### src/rtl/uart_tx_fifo.sv
// Byte FIFO feeding a UART transmitter (8N1, LSB first). Defining
// UART_TX_PARITY_EN adds an even-parity bit between the data and stop bits.
//
// state  | meaning
// IDLE   | line high, waiting for the FIFO to become non-empty
// START  | start bit (low) for BAUD_DIV cycles
// DATA   | 8 data bits, LSB first, BAUD_DIV cycles each
// PARITY | even parity over the data byte (UART_TX_PARITY_EN builds only)
// STOP   | stop bit (high); pops the next byte straight into START if one is queued
module uart_tx_fifo #(
  parameter int BAUD_DIV   = 5208,
  parameter int DEPTH_LOG2 = 3
) (
  input  logic       clk,
  input  logic       rst,
  input  logic       wr_en,
  input  logic [7:0] wr_data,
  output logic       full,
  output logic       empty,
  output logic       overflow,
  output logic       busy,
  output logic       UART_TX
);

  localparam int          PW        = DEPTH_LOG2 + 1;
  localparam int          DEPTH     = 1 << DEPTH_LOG2;
  localparam logic [15:0] BAUD_LAST = 16'(BAUD_DIV - 1);

`ifdef UART_TX_PARITY_EN
  typedef enum logic [2:0] {S_IDLE, S_START, S_DATA, S_PARITY, S_STOP} state_t;
`else
  typedef enum logic [2:0] {S_IDLE, S_START, S_DATA, S_STOP} state_t;
`endif

  logic [7:0]    mem [DEPTH];
  logic [PW-1:0] wr_ptr, rd_ptr;
  logic [7:0]    head;
  logic          push, pop, load;

  state_t        state, state_d;
  logic [15:0]   cnt, cnt_d;
  logic [2:0]    bit_idx, bit_idx_d;
  logic [7:0]    shreg, shreg_d;
  logic          baud_done;
  logic          tx_d;
`ifdef UART_TX_PARITY_EN
  logic          parity_q, parity_d;
`endif

  // The pointer MSB differs only when the writer has lapped the reader.
  assign empty = (wr_ptr == rd_ptr);
  assign full  = (wr_ptr[DEPTH_LOG2] != rd_ptr[DEPTH_LOG2]) &&
                 (wr_ptr[DEPTH_LOG2-1:0] == rd_ptr[DEPTH_LOG2-1:0]);
  assign head      = mem[rd_ptr[DEPTH_LOG2-1:0]];
  assign push      = wr_en && (!full || pop);
  assign baud_done = (cnt == BAUD_LAST);

  always_ff @(posedge clk) begin
    if (push) begin
      mem[wr_ptr[DEPTH_LOG2-1:0]] <= wr_data;
    end
  end

  always_ff @(posedge clk or posedge rst) begin
    if (rst) begin
      wr_ptr   <= '0;
      rd_ptr   <= '0;
      overflow <= 1'b0;
    end else begin
      if (push) wr_ptr <= wr_ptr + PW'(1);
      if (pop)  rd_ptr <= rd_ptr + PW'(1);
      overflow <= wr_en && !push;
    end
  end

  always_comb begin
    state_d   = state;
    cnt_d     = cnt + 16'd1;
    bit_idx_d = bit_idx;
    shreg_d   = shreg;
    load      = 1'b0;
    pop       = 1'b0;
`ifdef UART_TX_PARITY_EN
    parity_d  = parity_q;
`endif
    case (state)
      S_IDLE: begin
        cnt_d = '0;
        load  = !empty;
      end
      S_START: begin
        if (baud_done) begin
          cnt_d     = '0;
          bit_idx_d = '0;
          state_d   = S_DATA;
        end
      end
      S_DATA: begin
        if (baud_done) begin
          cnt_d = '0;
          if (bit_idx == 3'd7) begin
`ifdef UART_TX_PARITY_EN
            state_d = S_PARITY;
`else
            state_d = S_STOP;
`endif
          end else begin
            bit_idx_d = bit_idx + 3'd1;
            shreg_d   = {1'b0, shreg[7:1]};
          end
        end
      end
`ifdef UART_TX_PARITY_EN
      S_PARITY: begin
        if (baud_done) begin
          cnt_d   = '0;
          state_d = S_STOP;
        end
      end
`endif
      S_STOP: begin
        if (baud_done) begin
          cnt_d   = '0;
          state_d = S_IDLE;
          load    = !empty;
        end
      end
      default: begin
        cnt_d   = '0;
        state_d = S_IDLE;
      end
    endcase

    if (load) begin
      pop     = 1'b1;
      shreg_d = head;
      cnt_d   = '0;
      state_d = S_START;
`ifdef UART_TX_PARITY_EN
      parity_d = ^head;
`endif
    end

    // Line level is registered from the next state so it changes with the state.
    case (state_d)
      S_START:  tx_d = 1'b0;
      S_DATA:   tx_d = shreg_d[0];
`ifdef UART_TX_PARITY_EN
      S_PARITY: tx_d = parity_d;
`endif
      default:  tx_d = 1'b1;
    endcase
  end

  always_ff @(posedge clk or posedge rst) begin
    if (rst) begin
      state   <= S_IDLE;
      cnt     <= '0;
      bit_idx <= '0;
      shreg   <= '0;
      UART_TX <= 1'b1;
      busy    <= 1'b0;
`ifdef UART_TX_PARITY_EN
      parity_q <= 1'b0;
`endif
    end else begin
      state   <= state_d;
      cnt     <= cnt_d;
      bit_idx <= bit_idx_d;
      shreg   <= shreg_d;
      UART_TX <= tx_d;
      busy    <= (state_d != S_IDLE);
`ifdef UART_TX_PARITY_EN
      parity_q <= parity_d;
`endif
    end
  end

endmodule

### config.mk
export PLATFORM = ihp-sg13g2
export DESIGN_NAME = uart_tx_fifo
export DESIGN_NICKNAME = d
export VERILOG_FILES = /design/src/rtl/uart_tx_fifo.sv
export SDC_FILE = /design/constraint.sdc
export NUM_CORES = 1
export LEC_CHECK = 0
export ABC_AREA = 1
export BUFFER_PORTS_ARGS = -buffer_cell sg13g2_buf_2
export CAP_MARGIN = 20
export CORE_ASPECT_RATIO = 2
export CORE_MARGIN = 20
export CORE_UTILIZATION = 55
export CTS_CLUSTER_DIAMETER = 30
export DETAILED_ROUTE_END_ITERATION = 12
export GPL_ROUTABILITY_DRIVEN = 0
export GPL_TIMING_DRIVEN = 0
export HOLD_SLACK_MARGIN = 0.12
export PLACE_DENSITY = 0.84
export SLEW_MARGIN = 25
export SYNTH_ARGS = -nofsm -noshare
export SYNTH_HDL_FRONTEND = slang
export SYNTH_SLANG_ARGS = --single-unit
### constraint.sdc
create_clock -name clk -period 1.77 [get_ports clk]
set_input_delay 0.354 -clock clk [delete_from_list [all_inputs] [get_ports clk]]
set_output_delay 0.354 -clock clk [all_outputs]
set_load 0.02 [all_outputs]
==> results of run 1 <==
-- cell families after synthesis --
family                 after synthesis  synth area share, %
AO/OA/AOI/OAI                       78                 8.21
XOR/XNOR                            10                 1.61
buffers and inverters               69                 5.46
flip-flops                         104                 56.4
multiplexers                         1                0.201
other                                1               0.0803
AND/OR/NAND/NOR                    304                 28.1
-- cells in the final DEF, fill, tap and decap left out --
| cell | Yosys | final |
|---|---|---|
| nor3_1 | 19 | 18 |
| dfrbpq_2 | 0 | 4 |
| dfrbpq_1 | 104 | 100 |
| o21ai_1 | 48 | 48 |
| nor4_1 | 2 | 2 |
| a21oi_2 | 1 | 1 |
| inv_4 | 0 | 1 |
| buf_8 | 2 | 13 |
| buf_2 | 3 | 25 |
| buf_4 | 4 | 7 |
| a21o_1 | 1 | 1 |
| nand3_1 | 58 | 58 |
| a22oi_1 | 8 | 8 |
| a21oi_1 | 18 | 18 |
| xnor2_1 | 10 | 10 |
| nand2b_1 | 27 | 27 |
| nor2_1 | 37 | 31 |
| nor2b_2 | 1 | 2 |
| nand4_1 | 11 | 11 |
| nor2b_1 | 9 | 8 |
| buf_1 | 18 | 67 |
| mux2_1 | 1 | 1 |
| inv_2 | 1 | 4 |
| a221oi_1 | 2 | 2 |
| inv_1 | 41 | 45 |
| buf_16 | 0 | 20 |
| nor2_2 | 3 | 9 |
| nand2_1 | 123 | 108 |
| nand2_2 | 12 | 27 |
| tiehi | 1 | 64 |
| nor3_2 | 2 | 3 |
-- repair_timing --
action / 4_1_cts / 5_1_grt
setup buffers: 27 / 24
cloned: 0 / 0
endpoints found under the hold margin: 0 / 0
gates resized for setup: 15 / 67
pin swaps: 5 / 29
endpoints found under the setup margin: 69 / 76
-- per-layer routing --
| layer | up-vias | track usage [%] | share of wire [%] |
|---|---|---|---|
| Metal5 | - | 0 | 0.13 |
| Metal2 | 2195 | 28.8 | 53 |
| Metal4 | 16 | 3.99 | 18 |
| Metal3 | 378 | 9.46 | 29 |
| Metal1 | 2251 | - | - |
-- worst max-delay path, stage by stage (launching register included) --
cell and delay [ns]:
dfrbpq_2 0.20, nand2_2 0.06, nor2_2 0.07, nand2_2 0.07
nor2_1 0.08, nand3_1 0.16, a21oi_2 0.11, nand2_2 0.08
nand2_2 0.08, nand3_1 0.13, buf_2 0.12, nor2_2 0.06
buf_8 0.09, buf_16 0.07, nand2_2 0.07, buf_4 0.11
nand2_1 0.05, nand2_1 0.06
-- report_power, final --
group	total, uW	switching [uW]	internal [uW]
Sequential	4360	251	4110
Clock	2050	683	1370
Combinational	1510	825	686
-- metrics by stage --
| step | setup TNS, ns | utilization [%] |
|---|---|---|
| after global placement | 0 | 60.1 |
| after CTS | -0.0472 | 67.9 |
| after global routing | -2.88 | 71.2 |
| after detailed placement | -13.35 | 61.4 |
| final | -0.115 | 71.2 |
| after floorplan | 0 | - |
-- synth_stat cells --
| library cell | count |
|---|---|
| a22oi_1 | 8 |
| nand2_1 | 123 |
| nand4_1 | 11 |
| nand2_2 | 12 |
| a21o_1 | 1 |
| buf_8 | 2 |
| buf_4 | 4 |
| dfrbpq_1 | 104 |
| nor3_1 | 19 |
| nor2_1 | 37 |
| tiehi | 1 |
| nand3_1 | 58 |
| a21oi_2 | 1 |
| nor4_1 | 2 |
| nor2b_2 | 1 |
| nor2_2 | 3 |
| o21ai_1 | 48 |
| buf_1 | 18 |
| a21oi_1 | 18 |
| inv_2 | 1 |
| a221oi_1 | 2 |
| nor2b_1 | 9 |
| nor3_2 | 2 |
| xnor2_1 | 10 |
| nand2b_1 | 27 |
| buf_2 | 3 |
| inv_1 | 41 |
| mux2_1 | 1 |
-- final cells by class --
type	count	area [um^2]	area share [%]
tie cells	64	464	4.07
clock inverters	8	43.5	0.382
clock buffers	17	749	6.57
inverters	42	241	2.12
flip-flops and latches	104	5100	44.7
repair buffers	88	953	8.35
plain buffers	27	327	2.86
multi-input cells	393	3530	30.9
-- worst max path at each step --
stage / start / end
final: cnt[0]$_DFF_PP0_ / mem[2][0]$_DFFE_PP_
after CTS: cnt[2]$_DFF_PP0_ / mem[2][2]$_DFFE_PP_
after floorplan: cnt[0]$_DFF_PP0_ / mem[6][6]$_DFFE_PP_
after global placement: cnt[0]$_DFF_PP0_ / mem[6][0]$_DFFE_PP_
after global routing: cnt[7]$_DFF_PP0_ / mem[2][0]$_DFFE_PP_
after detailed placement: cnt[0]$_DFF_PP0_ / mem[2][5]$_DFFE_PP_
-- registers in the layout (all words and copies together) (netlist names) --
name      count
busy          1
bit_idx       3
shreg         8
mem          64
UART_TX       1
cnt          16
rd_ptr        4
state         2
overflow      1
wr_ptr        4
==> run metrics, run 1 <==
CP Launch Type=register; port bufs=15; Crit Path Category=register to register; die height=between 200 and 250 um; vias per cell=around 6.5; CP Capture Type=register; Worst Tran Pin Value=0.242 ns; Seq/Total Area, Yosys=between 50 and 60%; Area growth syn-to-layout=26.2%; All-Layer GR Usage=around a tenth; first-pass GRT wire length=about 30 mm; Cell Area, Synth=9040 um^2; hold_sp=wr_en; Final Cycle Share=102%; CTS tree=built; Overall Power=around 7900 uW; Pre-Repair DR Iteration Count=4; Reg2Reg Setup Slack=-0.04 ns; vias=a little under 5000; hold depth=2; post-synth cell types=28; Site Rows=47; required time at the worst-slack endpoint=approximately 2.0 ns; WL Metal4=3.68 mm; clk buf depth=2; max-cap violation count=0; post-synth top area share=approximately 56%; P_leak=around 0.38 uW; Yosys top cell by area=dfrbpq_1; reg2reg end=mem[2][0]$_DFFE_PP_; H-tree level count=4; vias in the first global route=~4300; Final min period=roughly 1.8 ns; Max Clk Rate=approximately 550 MHz; remaining global-route overflow=0; Synth Instances=567; share of cells above drive strength 1=between 10% and 20%; pins over their fanout limit=1; drt total wl=20.9 mm; initial core utilization=a little under three fifths; Hold EP=overflow$_DFF_PP0_; Skew-Pair Late Insertion Delay=0.30 ns; final setup vio count=11; TAP cells=0; clk_skew=0.00726 ns; Hold Worst Slack=around 0.23 ns; failing checks=max-fanout violations, negative setup slack; # placed instances=674; Ports=16; routed length per instance=around 28 um; Final Hold Vio Count=0; setup repair after global routing missed its margin=true; CTS root buf=buf_8; syn avg cell area=approximately 16 um^2; status=finished with violations; Post-DRT Antenna Nets=0; post-place setup slack=-0.471 ns; crit-path max FO=7; 1st-iter DRT viols=~410; drt drc=0; Slew HR=between 90% and 100%; YS warnings=1; PnR worst setup slack=-0.0358 ns; Metal2 WL=approximately 11 mm; Post-Layout Cell Count=between 700 and 800; Register-to-Register Path Depth=17; routed wl Metal3=roughly 6 mm; Worst EP arrival=~2.0 ns; r2r startpoint=cnt[0]$_DFF_PP0_; clk slew on worst S/H paths=roughly 0.030 ns; Yosys reg bits=roughly 100; Clock Sinks=approximately 100; maximum VDD drop=just over 9 mV; hpwl dp=about 15 mm; # fillers=just under 700; pin count of the biggest net entering global routing=17; Cell Area, Placed=9840 um^2; TritonCTS Buffers=17; largest cells by area after synthesis=dfrbpq_1 (56%), nand2_1 (9.9%), nand3_1 (5.8%), o21ai_1 (4.8%), nor2_1 (3.0%); initial antenna violation count=0; Antenna diodes=0; power per cell area=a little under 700 nW/um^2; core area=roughly 16000 um^2; Post-CTS Hold Buffers=0; Final Net Count=between 700 and 800; Final Max Tran Viols=0; die area=just under 30000 um^2; die width=between 100 and 150 um; post-route cell area=roughly 11000 um^2; Hold Path Class=primary input to register
Note: power is estimated with default switching activity, not from simulation.
==> run 2: changes to the inputs <==
--- a/config.mk
+++ b/config.mk
@@ -17,7 +17,6 @@
 export GPL_TIMING_DRIVEN = 0
 export HOLD_SLACK_MARGIN = 0.12
 export PLACE_DENSITY = 0.84
-export SLEW_MARGIN = 25
 export SYNTH_ARGS = -nofsm -noshare
 export SYNTH_HDL_FRONTEND = slang
 export SYNTH_SLANG_ARGS = --single-unit
==> constraint.sdc (replaced) <==
create_clock -name clk -period 2 [get_ports clk]
set_input_delay 0.4 -clock clk [delete_from_list [all_inputs] [get_ports clk]]
set_output_delay 0.4 -clock clk [all_outputs]
set_load 0.02 [all_outputs]
==> run 2 against run 1 <==
  * Critical endpoint is now mem[3][4]$_DFFE_PP_
  * The flow finishes with violations (max-fanout violations)
  * Core utilization is 3.9 points lower
  * Sequential power decreased by 12%
  * Power decreased by 15%
  * Critical path type unchanged
  * First-iteration DRC count fell by 15%
  * Clock power fell by 12%
  * Critical path depth is 3 lower
==> run metrics, run 2 (synthesis results as in run 1) <==
Metal2 WL=10.6 mm (-4.2%); H-tree level count=4 (unchanged); All-Layer GR Usage=9.33% (-0.35 points); Critical Path Source=cnt[0]$_DFF_PP0_; drt drc=0 (unchanged); vias in the first global route=4183 (-3.1%); share of cells above drive strength 1=9.36% (-6.3 points); CP Capture Type=register; Post-DRT Antenna Nets=0 (unchanged); commonest cells after routing, fill and taps aside=nand2_1 (123), dfrbpq_1 (103), tiehi (64), buf_1 (59), nand3_1 (58); drt total wl=18.8 mm (-9.8%); Site Rows=47 (unchanged); Final min period=1.95 ns (+0.140 ns); Pre-Repair DR Iteration Count=4 (unchanged); initial core utilization=56.4% (unchanged); r2r startpoint=cnt[0]$_DFF_PP0_; required time at the worst-slack endpoint=2.18 ns (+0.23 ns); pins over their fanout limit=1 (unchanged); failing checks=max-fanout violations; Area growth syn-to-layout=19.4%; die area=28900 um^2 (unchanged); Slew HR=85.7% (-4.6 points); Final Max Tran Viols=0 (unchanged); Skew-Pair Late Insertion Delay=0.30 ns (about the same); Post-CTS Hold Buffers=0 (unchanged); routed length per instance=26.3 um (-6.4%); TritonCTS Buffers=17 (unchanged); Register-to-Register Path Depth=14 (-3); core area=16000 um^2 (unchanged); CP Launch Type=register; maximum VDD drop=10.8 mV (+17%); first-pass GRT wire length=28.9 mm (-3.7%); final setup vio count=0 (-11); Crit Path Category=register to register; routed wl Metal3=5.32 mm (-13%); status=finished with violations; die height=221 um (unchanged); clk_skew=0.00615 ns (-0.00111 ns); vias=4418 (-8.7%); # fillers=772 (+13%); WL Metal4=2.91 mm (-21%); leading cell type in the layout, fill and taps excluded=nand2_1; Hold Worst Slack=0.271 ns (+0.0377 ns); CTS tree=built; Ports=16 (unchanged); pin count of the biggest net entering global routing=17 (unchanged); Final Net Count=721 (-3.6%); CTS root buf=buf_8; Worst Tran Pin Value=0.357 ns (+0.116 ns); crit-path max FO=8 (+1); Final Cycle Share=97.3% (-4.7 points); Overall Power=6760 uW (-15%); Antenna diodes=0 (unchanged); Reg2Reg Setup Slack=0.05 ns (+0.09 ns); 1st-iter DRT viols=352 (-15%); vias per cell=6.17 (-5.3%); Max Clk Rate=514 MHz (-7.2%); die width=131 um (unchanged); Hold Path Class=register to register; P_leak=0.393 uW (+4.0%); clk slew on worst S/H paths=0.03 ns (about the same); hpwl dp=15.2 mm (unchanged); Worst EP arrival=2.12 ns (+0.14 ns); max-cap violation count=0 (unchanged); initial antenna violation count=0 (unchanged); Final Hold Vio Count=0 (unchanged); max reg flops=64 (unchanged); CP endpoint=mem[3][4]$_DFFE_PP_; clk buf depth=2 (unchanged); power per cell area=627 nW/um^2 (-9.8%); port bufs=15 (unchanged); Clock Sinks=104 (unchanged); reg2reg end=mem[3][4]$_DFFE_PP_; TAP cells=0 (unchanged); remaining global-route overflow=0 (unchanged)
[run 2: power breakdown]
part	switching (uW)	total [uW]	internal [uW]
Clock	598	1810	1210
Sequential	204	3840	3640
Combinational	658	1110	453
[run 2: stage by stage]
step | utilization (%) | std cells | setup TNS [ns] | area (um^2) | setup slack [ns]
finish | 67.3 | 716 | 0 | 10800 | 0.0538
global route | 67.3 | 716 | -0.0435 | 10800 | -0.0188
CTS | 66.5 | 702 | 0 | 10700 | 0.0417
floorplan | - | 630 | 0 | 9490 | 0.597
detailed placement | 61.4 | 674 | -2.57 | 9840 | -0.241
global placement | 60.1 | 645 | 0 | 9630 | 0.258
[run 2: how the worst min path moves through the flow]
stage | startpoint | to | slack (ns) | cells past startpoint
2_1_floorplan | cnt[0]$_DFF_PP0_ | cnt[0]$_DFF_PP0_ | 0.26 | 1
3_3_place_gp | cnt[0]$_DFF_PP0_ | cnt[0]$_DFF_PP0_ | 0.27 | 1
3_5_place_dp | mem[4][2]$_DFFE_PP_ | mem[4][2]$_DFFE_PP_ | 0.28 | 2
4_1_cts | wr_en | overflow$_DFF_PP0_ | 0.26 | 2
5_1_grt | wr_en | overflow$_DFF_PP0_ | 0.26 | 2
6_report | cnt[0]$_DFF_PP0_ | cnt[0]$_DFF_PP0_ | 0.27 | 1
[run 2: final cells by class]
class / instances / area, um^2 / area share, %
buffer: 27 / 263 / 2.44
clock buffer: 17 / 749 / 6.95
clock inverter: 8 / 43.5 / 0.404
inverter: 42 / 230 / 2.14
multi-input combinational: 393 / 3440 / 31.9
sequential: 104 / 5100 / 47.2
tie: 64 / 464 / 4.31
timing repair buffer: 61 / 499 / 4.62
[run 2: critical path: stages (launching register included)]
cell and delay, ns:
dfrbpq_2 0.20, nand2_2 0.08, nor2_2 0.08, nand2_2 0.07, nor2_1 0.07, nand3_1 0.18, a21oi_2 0.12, nand2_2 0.08
nand2_2 0.07, nand2_2 0.06, nor2_2 0.12, buf_2 0.15, buf_1 0.24, nand4_1 0.21, nand2_1 0.07
[run 2: layer usage]
layer	part of all wire, %	track usage, %
Metal5	0.058	0
Metal3	28	9.07
Metal4	15	3.29
Metal2	56	28.3
[run 2: timing repair]
item                                    CTS  global route
endpoints found under the setup margin   21            45
setup buffers                             3            14
resized for setup                         2             7
pin swaps                                 0             5
